[config.mk]
export PLATFORM = asap7
export DESIGN_NAME = exec_writeback_stage_flat
export DESIGN_NICKNAME = d
export VERILOG_FILES = /design/src/rtl/exec_writeback_stage_if.sv /design/src/rtl/exec_writeback_stage.sv /design/src/flat_wrapper.sv
export SDC_FILE = /design/constraint.sdc
export NUM_CORES = 1
export LEC_CHECK = 0
export BUFFER_PORTS_ARGS = -buffer_cell BUFx4_ASAP7_75t_R
export CAP_MARGIN = 15
export CORE_ASPECT_RATIO = 0.8
export CORE_UTILIZATION = 53
export CORNER = BC
export CTS_CLUSTER_DIAMETER = 40
export DETAILED_ROUTE_END_ITERATION = 8
export PLACE_DENSITY = 0.86
export SYNTH_ARGS = -nofsm -noshare
export SYNTH_HDL_FRONTEND = slang
export SYNTH_SLANG_ARGS = --single-unit
[constraint.sdc]
# times in ps, capacitances in fF
create_clock -name clk -period 271 [get_ports clk]
set_input_delay 27.1 -clock clk [delete_from_list [all_inputs] [get_ports clk]]
set_output_delay 27.1 -clock clk [all_outputs]
set_load 5 [all_outputs]
[src/rtl/exec_writeback_stage_if.sv]
// rtl/exec_writeback_stage_if.sv - handshake bundle between ALU, writeback stage and register file
// master drives the ALU op stream and consumes writeback entries; slave is the stage itself.
interface exec_writeback_stage_if;
   logic        in_valid;
   logic        in_ready;
   logic [15:0] in_result;
   logic [3:0]  in_flags;
   logic        in_setflags;
   logic [2:0]  in_dest;
   logic [2:0]  in_cond;
   logic        out_valid;
   logic        out_ready;
   logic [15:0] out_result;
   logic [2:0]  out_dest;
   logic        out_taken;

   modport master (
      output in_valid, in_result, in_flags, in_setflags, in_dest, in_cond, out_ready,
      input  in_ready, out_valid, out_result, out_dest, out_taken
   );

   modport slave (
      input  in_valid, in_result, in_flags, in_setflags, in_dest, in_cond, out_ready,
      output in_ready, out_valid, out_result, out_dest, out_taken
   );
endinterface

[src/rtl/exec_writeback_stage.sv]
// rtl/exec_writeback_stage.sv - ALU writeback register with architectural flags and branch condition
// EXEC_SKID_BUFFER_EN adds a skid entry so in_ready is a flop output instead of a path from out_ready.
module exec_writeback_stage (
   input  logic                    clk,
   input  logic                    rst_n,
   input  logic                    flags_clr,
   output logic [3:0]              flags_q,
   exec_writeback_stage_if.slave   bus
);

   logic       accept;
   logic [3:0] eff_flags;
   logic       in_taken;

   assign accept = bus.in_valid & bus.in_ready;

   // Condition is evaluated against the flags this op itself produces, if it sets them.
   always_comb begin
      eff_flags = bus.in_setflags ? bus.in_flags : flags_q;
      in_taken  = 1'b0;
      case (bus.in_cond)
         3'b000:  in_taken = 1'b1;
         3'b001:  in_taken = eff_flags[3];
         3'b010:  in_taken = ~eff_flags[3];
         3'b011:  in_taken = eff_flags[2];
         3'b100:  in_taken = eff_flags[1];
         3'b101:  in_taken = ~eff_flags[1];
         3'b110:  in_taken = eff_flags[0];
         default: in_taken = 1'b0;
      endcase
   end

   // An accepted flag-setting op overrides a coincident clear.
   always_ff @(posedge clk or negedge rst_n) begin
      if (!rst_n) begin
         flags_q <= 4'b0000;
      end else if (accept && bus.in_setflags) begin
         flags_q <= bus.in_flags;
      end else if (flags_clr) begin
         flags_q <= 4'b0000;
      end
   end

`ifdef EXEC_SKID_BUFFER_EN
   logic        skid_valid;
   logic [15:0] skid_result;
   logic [2:0]  skid_dest;
   logic        skid_taken;

   assign bus.in_ready = ~skid_valid;

   // skid_valid implies out_valid, so a full skid only waits for the output to drain.
   always_ff @(posedge clk or negedge rst_n) begin
      if (!rst_n) begin
         bus.out_valid  <= 1'b0;
         bus.out_result <= 16'h0000;
         bus.out_dest   <= 3'b000;
         bus.out_taken  <= 1'b0;
         skid_valid     <= 1'b0;
         skid_result    <= 16'h0000;
         skid_dest      <= 3'b000;
         skid_taken     <= 1'b0;
      end else if (skid_valid) begin
         if (bus.out_ready) begin
            bus.out_result <= skid_result;
            bus.out_dest   <= skid_dest;
            bus.out_taken  <= skid_taken;
            skid_valid     <= 1'b0;
         end
      end else if (accept) begin
         if (!bus.out_valid || bus.out_ready) begin
            bus.out_valid  <= 1'b1;
            bus.out_result <= bus.in_result;
            bus.out_dest   <= bus.in_dest;
            bus.out_taken  <= in_taken;
         end else begin
            skid_valid     <= 1'b1;
            skid_result    <= bus.in_result;
            skid_dest      <= bus.in_dest;
            skid_taken     <= in_taken;
         end
      end else if (bus.out_ready) begin
         bus.out_valid <= 1'b0;
      end
   end
`else
   assign bus.in_ready = ~bus.out_valid | bus.out_ready;

   always_ff @(posedge clk or negedge rst_n) begin
      if (!rst_n) begin
         bus.out_valid  <= 1'b0;
         bus.out_result <= 16'h0000;
         bus.out_dest   <= 3'b000;
         bus.out_taken  <= 1'b0;
      end else if (accept) begin
         bus.out_valid  <= 1'b1;
         bus.out_result <= bus.in_result;
         bus.out_dest   <= bus.in_dest;
         bus.out_taken  <= in_taken;
      end else if (bus.out_ready) begin
         bus.out_valid <= 1'b0;
      end
   end
`endif

endmodule

[src/flat_wrapper.sv]
// flat-port wrapper written by rule: the top's interface ports become plain ports
module exec_writeback_stage_flat 
  (clk, rst_n, flags_clr, flags_q, bus_in_valid, bus_in_result, bus_in_flags, bus_in_setflags, bus_in_dest, bus_in_cond, bus_out_ready, bus_in_ready, bus_out_valid, bus_out_result, bus_out_dest, bus_out_taken);
  exec_writeback_stage_if bus_i ();
  input  logic clk;
  input  logic rst_n;
  input  logic flags_clr;
  output logic [3:0] flags_q;
  input wire logic [$bits(bus_i.in_valid)-1:0] bus_in_valid;
  input wire logic [$bits(bus_i.in_result)-1:0] bus_in_result;
  input wire logic [$bits(bus_i.in_flags)-1:0] bus_in_flags;
  input wire logic [$bits(bus_i.in_setflags)-1:0] bus_in_setflags;
  input wire logic [$bits(bus_i.in_dest)-1:0] bus_in_dest;
  input wire logic [$bits(bus_i.in_cond)-1:0] bus_in_cond;
  input wire logic [$bits(bus_i.out_ready)-1:0] bus_out_ready;
  output wire logic [$bits(bus_i.in_ready)-1:0] bus_in_ready;
  output wire logic [$bits(bus_i.out_valid)-1:0] bus_out_valid;
  output wire logic [$bits(bus_i.out_result)-1:0] bus_out_result;
  output wire logic [$bits(bus_i.out_dest)-1:0] bus_out_dest;
  output wire logic [$bits(bus_i.out_taken)-1:0] bus_out_taken;
  assign bus_i.in_valid = bus_in_valid;
  assign bus_i.in_result = bus_in_result;
  assign bus_i.in_flags = bus_in_flags;
  assign bus_i.in_setflags = bus_in_setflags;
  assign bus_i.in_dest = bus_in_dest;
  assign bus_i.in_cond = bus_in_cond;
  assign bus_i.out_ready = bus_out_ready;
  assign bus_in_ready = bus_i.in_ready;
  assign bus_out_valid = bus_i.out_valid;
  assign bus_out_result = bus_i.out_result;
  assign bus_out_dest = bus_i.out_dest;
  assign bus_out_taken = bus_i.out_taken;
  exec_writeback_stage u_core (.clk(clk), .rst_n(rst_n), .flags_clr(flags_clr), .flags_q(flags_q), .bus(bus_i));
endmodule
Yosys cells after proc, flatten, opt, wreduce, memory -nomap -nowiden
Index checks and enable logic that the tools add are counted.
W data, S select, Z words.
Word-level totals
  register bits: 25
  input bits: 32
  output and inout port bits: 26
  logic and storage cells: 26
Cells by class
  equal/unequal tests: 6
  muxes and demuxes: 6
  bitwise gates (word level): 5
  reductions and logical operators: 4
Operators with widths (count)
  $mux W4: 3
  $eq A3 B3 Y1 const B: 3
  $pmux W1 S7: 1
  $eq A3 B2 Y1 const B: 2
  $reduce_bool A2 Y1: 2
  $eq A3 B1 Y1 const B: 1
  $logic_not A3 Y1: 1
  $not A1 Y1: 3
  $mux W1: 2
  $and A1 B1 Y1: 1
  $logic_and A1 B1 Y1: 1
  $or A1 B1 Y1: 1

Depth between registers and ports, before layout
Gate-level depths: netlist of the first run.
  word-level depth: 5
  mapped depth: 6
  mapped depth without buffers: 4

Worst setup path before layout of the first run
OpenSTA, ideal clock, no wires.
  path type: register -> register
  from: register, netlist name u_core.bus.out_valid
  to: register, netlist name u_core.bus.out_dest[0]
  library setup time: 14.7 ps
  arrival time: 129.3 ps
  data required time: 256.3 ps
  path slack: 127.0 ps
  cell stages (with the launch flop): 7
  period minus slack after synthesis: 144.0 ps
  cell sequence: DFFASRHQNx1 > OR2x2 > BUFx6f > NAND2x2 > BUFx6f > BUFx12f > AO21x2
Between the ends
  cells in the longest elaborated chain, start to end: 3
RTL lines
  $not A1 Y1: line exec_writeback_stage.sv:87  | assign bus.in_ready = ~bus.out_valid | bus.out_ready;
  $or A1 B1 Y1: line exec_writeback_stage.sv:87
  net bus_in_ready: line flat_wrapper.sv:16  | output wire logic [$bits(bus_i.in_ready)-1:0] bus_in_ready;
  $and A1 B1 Y1: line exec_writeback_stage.sv:15  | assign accept = bus.in_valid & bus.in_ready;
The timed path passes the listed nets, and every way through them passes these cells.
A chain may end at the register's enable or synchronous reset.

Worst setup path after layout of the first run
  from: register, netlist name u_core.bus.out_valid
  to: register u_core.flags_q[1]
Between the ends
  cells in the longest elaborated chain, start to end: 5
  elaborated cells on any way between the ends: 6
RTL lines
  $not A1 Y1 *: line exec_writeback_stage.sv:87
  $or A1 B1 Y1 *: line exec_writeback_stage.sv:87
  $and A1 B1 Y1 *: line exec_writeback_stage.sv:15
  $logic_and A1 B1 Y1 *: line exec_writeback_stage.sv:37  | end else if (accept && bus.in_setflags) begin
  $mux W4 / $reduce_bool A2 Y1 (equally long branches)
  end signal: assignment: line exec_writeback_stage.sv:38  | flags_q <= bus.in_flags;
  end: declaration: line exec_writeback_stage.sv:7  | output logic [3:0] flags_q,
Every way passes the cells marked *; elsewhere a longest branch is shown, timed or not.

==> out/results.ini, run 1 <==
[worst_setup_path]
cp-start-kind=register
arrival_ps=195
path_class=register to register
critPathSlowestCell=DFFASRHQNx1
critPathMaxFanout=21
worstSetupEndpointType=register
worstPathRequired_ps=298
cpMostUsedCell=OA21x2
max_stage_delay_ps=50
cp_cell_sequence=OA21x2, NAND2x1, OA21x2

[clocking]
cts_buffers=3
clk_pin_slew_ps=30
cts-root-buf=BUFx2
clk_latency_ps=36
cts_setup_buffers=0
cts_max_path_buffers=2
cts_sinks=25
cts_htree_levels=1
cts_tree=built

[synthesis]
syn_avg_cell_area_um2=0.141
synth_area_um2=18.5
postSynthCellCount=131
yosysSeqAreaShare_pct=51.2
synth_warnings=1
synth-seq-cells=25
ys_types=22

[detailed_routing]
vias=1419
routedWlPerCell_um=1.49
routed_via_density=5.70
drt-pass1-iter-count=3
drc=0
routed_wl_um=371
ant_nets=0
drt_iter0_drc=25

[sta]
slew_headroom_pct=80.8
min_period_ps=168
hold_viol_final=0
setup_viol=0
skew_ps=2.93
slew_violations=0
worst_pin_slew_ps=61.6
clock.fmax_mhz=5950
fin_setup_tns_ps=0
rsz0062_at_grt=no
min_period_over_period_pct=62.0

[grt]
first_global_vias=1445
grt-ovfl-total=0
grt_max_degree=26
grt_pass1_wl_um=634
grt_usage_pct=7.88

[finish]
area_growth_pct=41.3
nets=244
final_cells=249
fin_area_um2=26.2
n_antenna_cell=0
layout-drive-gt1-share_pct=48.8

[placed_design]
dpl-instance-area_um2=25.6
port_buffers=57
post-dp-hpwl_um=302
place_congestion=0.496
placed_cells=244

[power_and_ir_drop]
power.density_nw_per_um2=13900
vdd_ir_drop_max_mv=3.64
leakagePower_nw=13.1

[floorplanning]
die_width_um=8.61
core-area_um2=33.5
die_y_um=7.29
row_count=19
initial_core_util_pct=55.2
dieArea_um2=62.7
pin_count=58

[outcome]
outcome=complete, no violations

[job]
maxCapViolCount=0

[hold_path]
min_path_type=input pin to async pin

==> cell usage in the layout (no fill, tap or decap), types with 4 or more instances in the layout <==
cell         instances
BUFx4               57
INVx1               29
DFFASRHQNx1         25
TIEHIx1             25
AND2x2              20
AO21x1              11
AO21x2              10
OA21x2               5
OAI21x1              5
BUFx2                4
==> power breakdown <==
group,switching (mW),internal [mW]
sequential,0.00776,0.131
clock,0.0404,0.0402
combinational,0.0730,0.0709
total,0.121,0.242
==> through the flow <==
stage	worst slack [ps]	power, mW	hold WS (ps)	util, %
3_3_place_gp	113	0.284	35.9	76.5
5_1_grt	94.6	0.374	4.52	78.1
2_1_floorplan	127	0.232	10.2	-
6_report	103	0.364	2.68	78.1
3_5_place_dp	107	0.286	35.6	76.5
4_1_cts	105	0.366	4.90	78.1
==> logic make-up after synthesis <==
kind of cell / count (synthesis) / share of synthesized area [%]
buffers and inverters: 35 / 11.4
AND/OR/NAND/NOR: 36 / 17.8
flip-flops: 25 / 51.2
other: 1 / 0.236
AO/OA/AOI/OAI: 34 / 19.4
==> critical path, delay by kind of cell, from the launching register on <==
kind / cells / cell delay, ps
compound gates: 2 / 62
simple gates: 1 / 42
flops: 1 / 50
==> cell type report <==
class                   instances  area (µm²)
clock buffers                   4       0.452
multi-input cells              70        6.88
well taps                      38        1.11
fillers                       175        7.35
inverters                      29        1.27
repair buffers                 58        5.89
flip-flops and latches         25        9.48
tie cells                      25        1.09
==> path summary, 6_finish.rpt <==
path | startpoint | end | slack (ps) | depth (start not counted)
hold reg to reg | u_core.bus.out_result[5] | u_core.bus.out_result[5] | 48 | 2
hold / removal | rst_n | u_core.bus.out_result[4] | 3 | 2
max in group asynchronous | rst_n | u_core.flags_q[2] | 251 | 2
setup / recovery | u_core.bus.out_valid | u_core.flags_q[1] | 103 | 3
min in group clk | bus_in_valid | u_core.bus.out_valid | 7 | 3
setup reg to reg | u_core.bus.out_valid | u_core.flags_q[1] | 103 | 3
==> flip-flops by register name, summed over array words and instances, names as in the netlist <==
signal,cells
u_core.bus.out_valid,1
u_core.bus.out_dest,3
u_core.bus.out_taken,1
u_core.bus.out_result,16
u_core.flags_q,4
==> cell usage after synthesis, drive strengths merged <==
cell	count	area share, %
OR2	3	1.4
OA31	1	1.2
NAND2	4	2.2
DFFASRHQN	25	51
AND2	21	10
BUF	6	4.6
AOI211	1	0.94
NOR2	3	1.4
AO32	1	0.63
AND3	1	0.47
OR3	2	0.94
OAI21	5	3.1
TIEHI	1	0.24
INV	29	6.9
OA21	5	2.8
AO21	21	11
AND4	2	1.1
==> repair_timing <==
| item | CTS | global route |
|---|---|---|
| endpoints found under the hold margin | 25 | 0 |
| hold buffers | 1 | 0 |
| gates resized for setup | 0 | 0 |
==> layer usage <==
layer	wire length, µm	vias to the layer above	global-route usage, %	part of all wire, %
M7	0	-	0	0
M6	0	0	0	0
M5	26	0	3.58	7.0
M4	47	35	3.55	13
M3	165	118	15.1	44
M2	131	730	16.8	35
M1	-	536	-	-
(Power assumes the default switching activity.)
==> run 2: changes to the inputs <==
--- a/config.mk
+++ b/config.mk
@@ -8,11 +8,11 @@
 export BUFFER_PORTS_ARGS = -buffer_cell BUFx4_ASAP7_75t_R
 export CAP_MARGIN = 15
 export CORE_ASPECT_RATIO = 0.8
-export CORE_UTILIZATION = 53
+export CORE_UTILIZATION = 44
 export CORNER = BC
 export CTS_CLUSTER_DIAMETER = 40
 export DETAILED_ROUTE_END_ITERATION = 8
-export PLACE_DENSITY = 0.86
+export PLACE_DENSITY = 0.76
 export SYNTH_ARGS = -nofsm -noshare
 export SYNTH_HDL_FRONTEND = slang
 export SYNTH_SLANG_ARGS = --single-unit
==> constraint.sdc (replaced) <==
# times in ps, capacitances in fF
create_clock -name clk -period 150 [get_ports clk]
set_input_delay 15 -clock clk [delete_from_list [all_inputs] [get_ports clk]]
set_output_delay 15 -clock clk [all_outputs]
set_load 5 [all_outputs]
==> out/results.ini, run 2 (same netlist as run 1, synthesis figures left out) <==
[outcome]
outcome=complete, no violations

[worst_setup_path]
crit_cells=5
max_stage_delay_ps=51
cp_cell_sequence=OR2x2, BUFx6f, NAND2x2, BUFx4f, AO21x2
critPathTopFamily=flip-flops
arrival_ps=171
critPathMaxFanout=10
worstSetupEndpointType=register
critPathSlowestCell=DFFASRHQNx1
r2r-end=u_core.bus.out_dest[2]
path_buf_inv=2
reg2reg_depth=5
worstPathRequired_ps=174
rr_startpoint=u_core.bus.out_valid
path_class=register to register
rrSetupSlack_ps=3
cp-startpoint=u_core.bus.out_valid
cp-start-kind=register
crit_end=u_core.bus.out_dest[2]

[floorplanning]
row_count=21
die_y_um=7.80
pin_count=58
initial_core_util_pct=45.5
core-area_um2=40.7
dieArea_um2=72.2
die_width_um=9.25

[detailed_routing]
drt_iter0_drc=46
vias=1429
drt-pass1-iter-count=3
wl_m2_um=136
drc=0
ant_nets=0
top_layer=M5
m4_length_um=37
routedWlPerCell_um=1.39
routed_wl_um=370
routed_via_density=5.35
dr_wl_m3_um=173

[finish]
final_cell_mix=BUFx4, INVx1, DFFASRHQNx1, TIEHIx1, AND2x2
final_cells=267
largestRegisters=u_core.bus.out_result: 16 flops, u_core.flags_q: 4 flops, u_core.bus.out_dest: 3 flops
layout-drive-gt1-share_pct=52.0
n_antenna_cell=0
top_register=u_core.bus.out_result
nets=258
area_growth_pct=48.6
largest_reg_flops=16
layout_commonest_cell=BUFx4

[hold_path]
min_path_type=input pin to register

[clocking]
clk_latency_ps=36
clk_pin_slew_ps=31
cts_sinks=25
cts_htree_levels=1
cts-root-buf=BUFx2
cts_tree=built
cts_buffers=3
cts_max_path_buffers=2

[grt]
grt_max_degree=26
grt_pass1_wl_um=607
grt-ovfl-total=0
grt_usage_pct=6.48
first_global_vias=1462

[job]
maxCapViolCount=0

[placed_design]
place_congestion=0.517
placed_cells=253
port_buffers=57
post-dp-hpwl_um=306

[sta]
setup_viol=0
slew_headroom_pct=74.1
worst_pin_slew_ps=83.0
skew_ps=3.12
min_period_over_period_pct=97.7
hold_viol_final=0
min_period_ps=147
clock.fmax_mhz=6820
rsz0062_at_grt=no
slew_violations=0
fin_setup_tns_ps=0

[power_and_ir_drop]
power.density_nw_per_um2=24400
vdd_ir_drop_max_mv=7.78
power.total_mw=0.671
leakagePower_nw=14.1

[run 2: worst min-delay path by stage]
stage / from / end / slack, ps / depth (start not counted)
2_1_floorplan: rst_n / u_core.bus.out_dest[0] / -2 / 0
3_3_place_gp: rst_n / u_core.bus.out_result[0] / 24 / 1
3_5_place_dp: rst_n / u_core.bus.out_result[2] / 23 / 1
4_1_cts: bus_in_result[0] / u_core.bus.out_result[0] / 4 / 3
5_1_grt: bus_in_result[0] / u_core.bus.out_result[0] / 2 / 3
6_report: bus_in_result[0] / u_core.bus.out_result[0] / 5 / 3
[run 2: repair_timing]
action,in CTS,in global routing
hold endpoints to repair,30,0
endpoints found under the setup margin,1,9
hold buffers,8,0
resized for setup,0,2
setup buffers,2,0
pin swaps,1,1
[run 2: per-stage QoR]
stage / cell area, µm² / worst slack, ps / hold WS (ps) / utilization, %
after global routing: 27.5 / 0.261 / 1.71 / 67.6
after floorplan: 19.6 / 6.01 / -1.90 / -
final: 27.5 / 3.44 / 4.62 / 67.6
after detailed placement: 26.2 / 12.5 / 23.2 / 64.3
after CTS: 27.5 / 0.0895 / 4.16 / 67.5
after global placement: 26.2 / 15.4 / 23.7 / 64.3
[run 2: worst register-to-register path: stages, from the launching register on]
cell and delay [ps]:
DFFASRHQNx1 51, OR2x2 24, BUFx6f 14, NAND2x2 9
BUFx4f 19, AO21x2 19
[run 2: area by class of cell]
class | instances | area (µm²)
fill | 229 | 13.2
sequential | 25 | 9.48
timing repair buffer | 72 | 7.12
multi-input combinational | 70 | 6.88
inverter | 29 | 1.27
tap | 42 | 1.22
tie | 25 | 1.09
clock buffer | 4 | 0.452
[run 2: layer usage]
metal / global-route usage, % / up-vias
M1: - / 564
M4: 2.62 / 30
M5: 2.59 / 0
M6: 0 / 0
M7: 0 / -
M2: 13.4 / 744
M3: 13.3 / 91
[run 2: report_power, final]
part           internal (mW)  switching (mW)
logic                  0.138           0.135
registers              0.237          0.0128
clock network         0.0727          0.0751
==> run 3: changes to the inputs <==
--- a/config.mk
+++ b/config.mk
@@ -8,11 +8,11 @@
 export BUFFER_PORTS_ARGS = -buffer_cell BUFx4_ASAP7_75t_R
 export CAP_MARGIN = 15
 export CORE_ASPECT_RATIO = 0.8
-export CORE_UTILIZATION = 44
+export CORE_UTILIZATION = 53
 export CORNER = BC
 export CTS_CLUSTER_DIAMETER = 40
 export DETAILED_ROUTE_END_ITERATION = 8
-export PLACE_DENSITY = 0.76
+export PLACE_DENSITY = 0.86
 export SYNTH_ARGS = -nofsm -noshare
 export SYNTH_HDL_FRONTEND = slang
 export SYNTH_SLANG_ARGS = --single-unit
==> constraint.sdc (replaced) <==
# times in ps, capacitances in fF
create_clock -name clk -period 185 [get_ports clk]
set_input_delay 18.5 -clock clk [delete_from_list [all_inputs] [get_ports clk]]
set_output_delay 18.5 -clock clk [all_outputs]
set_load 5 [all_outputs]
==> out/results.ini, run 3 (same netlist as run 1, synthesis figures left out) <==
[finish]
area_growth_pct=44.2
post-route-util_pct=79.6
largest_reg_flops=16
layout_commonest_cell=BUFx4
final_cell_mix=BUFx4, INVx1, DFFASRHQNx1, TIEHIx1, AND2x2
top_register=u_core.bus.out_result
layout-drive-gt1-share_pct=50.5
n_antenna_cell=0
largestRegisters=u_core.bus.out_result: 16 flops, u_core.flags_q: 4 flops, u_core.bus.out_dest: 3 flops
nets=251
num-fill-cells=152
fin_area_um2=26.7

[worst_setup_path]
critPathMaxFanout=3
cp-start-kind=register
critPathSlowestCell=DFFASRHQNx1
path_class=register to primary output
cp_cell_sequence=OR2x2, BUFx4
max_stage_delay_ps=50
arrival_ps=136
worstSetupEndpointType=primary output
worstPathRequired_ps=167

[power_and_ir_drop]
p_clk_share_pct=22.6
leakagePower_nw=13.4
p_sw_share_pct=33.5
power.total_mw=0.538
power.density_nw_per_um2=20200
p_comb_share_pct=39.7
p_int_mw=0.358
vdd_ir_drop_max_mv=5.21
p_switching_mw=0.180
seq_power_share_pct=37.7

[clocking]
cts-root-buf=BUFx2
clk_latency_ps=37
cts_sinks=25
cts_setup_buffers=0
cts_tree=built
cts_max_path_buffers=2
cts.repair.resized=0
clk_pin_slew_ps=31
cts_hold_buf=7
cts_buffers=3
cts_htree_levels=1

[floorplanning]
dieArea_um2=62.7
initial_core_util_pct=55.2
row_count=19
die_y_um=7.29
die_width_um=8.61
pin_count=58
core-area_um2=33.5

[grt]
first_global_vias=1412
grt_max_degree=26
grt_usage_pct=7.54
grt-ovfl-total=0
grt_pass1_wl_um=604

[detailed_routing]
ant_nets=0
vias=1403
routed_wl_um=365
drt_iter0_drc=19
drc=0
drt-pass1-iter-count=2
routedWlPerCell_um=1.43
routed_via_density=5.48

[sta]
setup_viol=0
clock.fmax_mhz=6450
fin_setup_tns_ps=0
hold_viol_final=0
skew_ps=3.02
rsz0062_at_grt=no
slew_violations=0
hold_ws_ps=3.38
slew_headroom_pct=73.8
min_period_ps=155
min_period_over_period_pct=83.8
worst_pin_slew_ps=83.7

[placed_design]
dpl-instance-area_um2=25.7
port_buffers=57
post-dp-hpwl_um=284
place_congestion=0.500

[hold_path]
min_path_type=input pin to register

[outcome]
outcome=complete, no violations

[job]
maxCapViolCount=0

run 3: metrics by stage:
stage | worst slack [ps] | instances
2_1_floorplan | 41.0 | 155
3_3_place_gp | 39.9 | 245
3_5_place_dp | 36.8 | 245
4_1_cts | 29.4 | 256
5_1_grt | 25.4 | 256
6_report | 30.0 | 256
run 3: final cells by class:
type                    instances  area (µm²)  share of cell area [%]
well taps                      38        1.11                    4.15
clock buffers                   4       0.452                    1.69
flip-flops and latches         25        9.48                    35.5
repair buffers                 65        6.42                    24.0
inverters                      29        1.27                    4.75
multi-input cells              70        6.88                    25.8
tie cells                      25        1.09                    4.10
run 3: metal layers:
metal / GRT usage, % / wire length, µm / vias to the layer above / part of all wire, %
M1: - / - / 550 / -
M2: 15.6 / 132 / 717 / 36
M3: 14.1 / 160 / 101 / 44
M4: 3.42 / 38 / 35 / 10
M5: 4.39 / 34 / 0 / 9.3
M6: 0 / 0 / 0 / 0
M7: 0 / 0 / - / 0
run 3: power by group through the flow:
| stage | Clock, mW | Combinational, mW | Sequential [mW] |
|---|---|---|---|
| after global routing | 0.127 | 0.221 | 0.204 |
| final | 0.121 | 0.214 | 0.203 |
| after global placement | 0 | 0.210 | 0.208 |
| after floorplan | 0 | 0.133 | 0.207 |
| after detailed placement | 0 | 0.211 | 0.208 |
| after CTS | 0.122 | 0.215 | 0.203 |
run 3: worst paths after layout:
check                                          from                        to  slack [ps]  cells after the start
setup / recovery               u_core.bus.out_valid              bus_in_ready          30                      2
hold / removal                            flags_clr         u_core.flags_q[2]           3                      3
setup reg to reg               u_core.bus.out_valid      u_core.bus.out_taken          31                      4
hold reg to reg            u_core.bus.out_result[5]  u_core.bus.out_result[5]          48                      2
max in group asynchronous                     rst_n         u_core.flags_q[0]         149                      3
min in group asynchronous                     rst_n  u_core.bus.out_result[4]          15                      3
run 3: worst max-delay path, delay by kind of cell (launching register included):
kind	cells	cell delay, ps
simple gates	1	25
flops	1	50
buf+inv	1	24
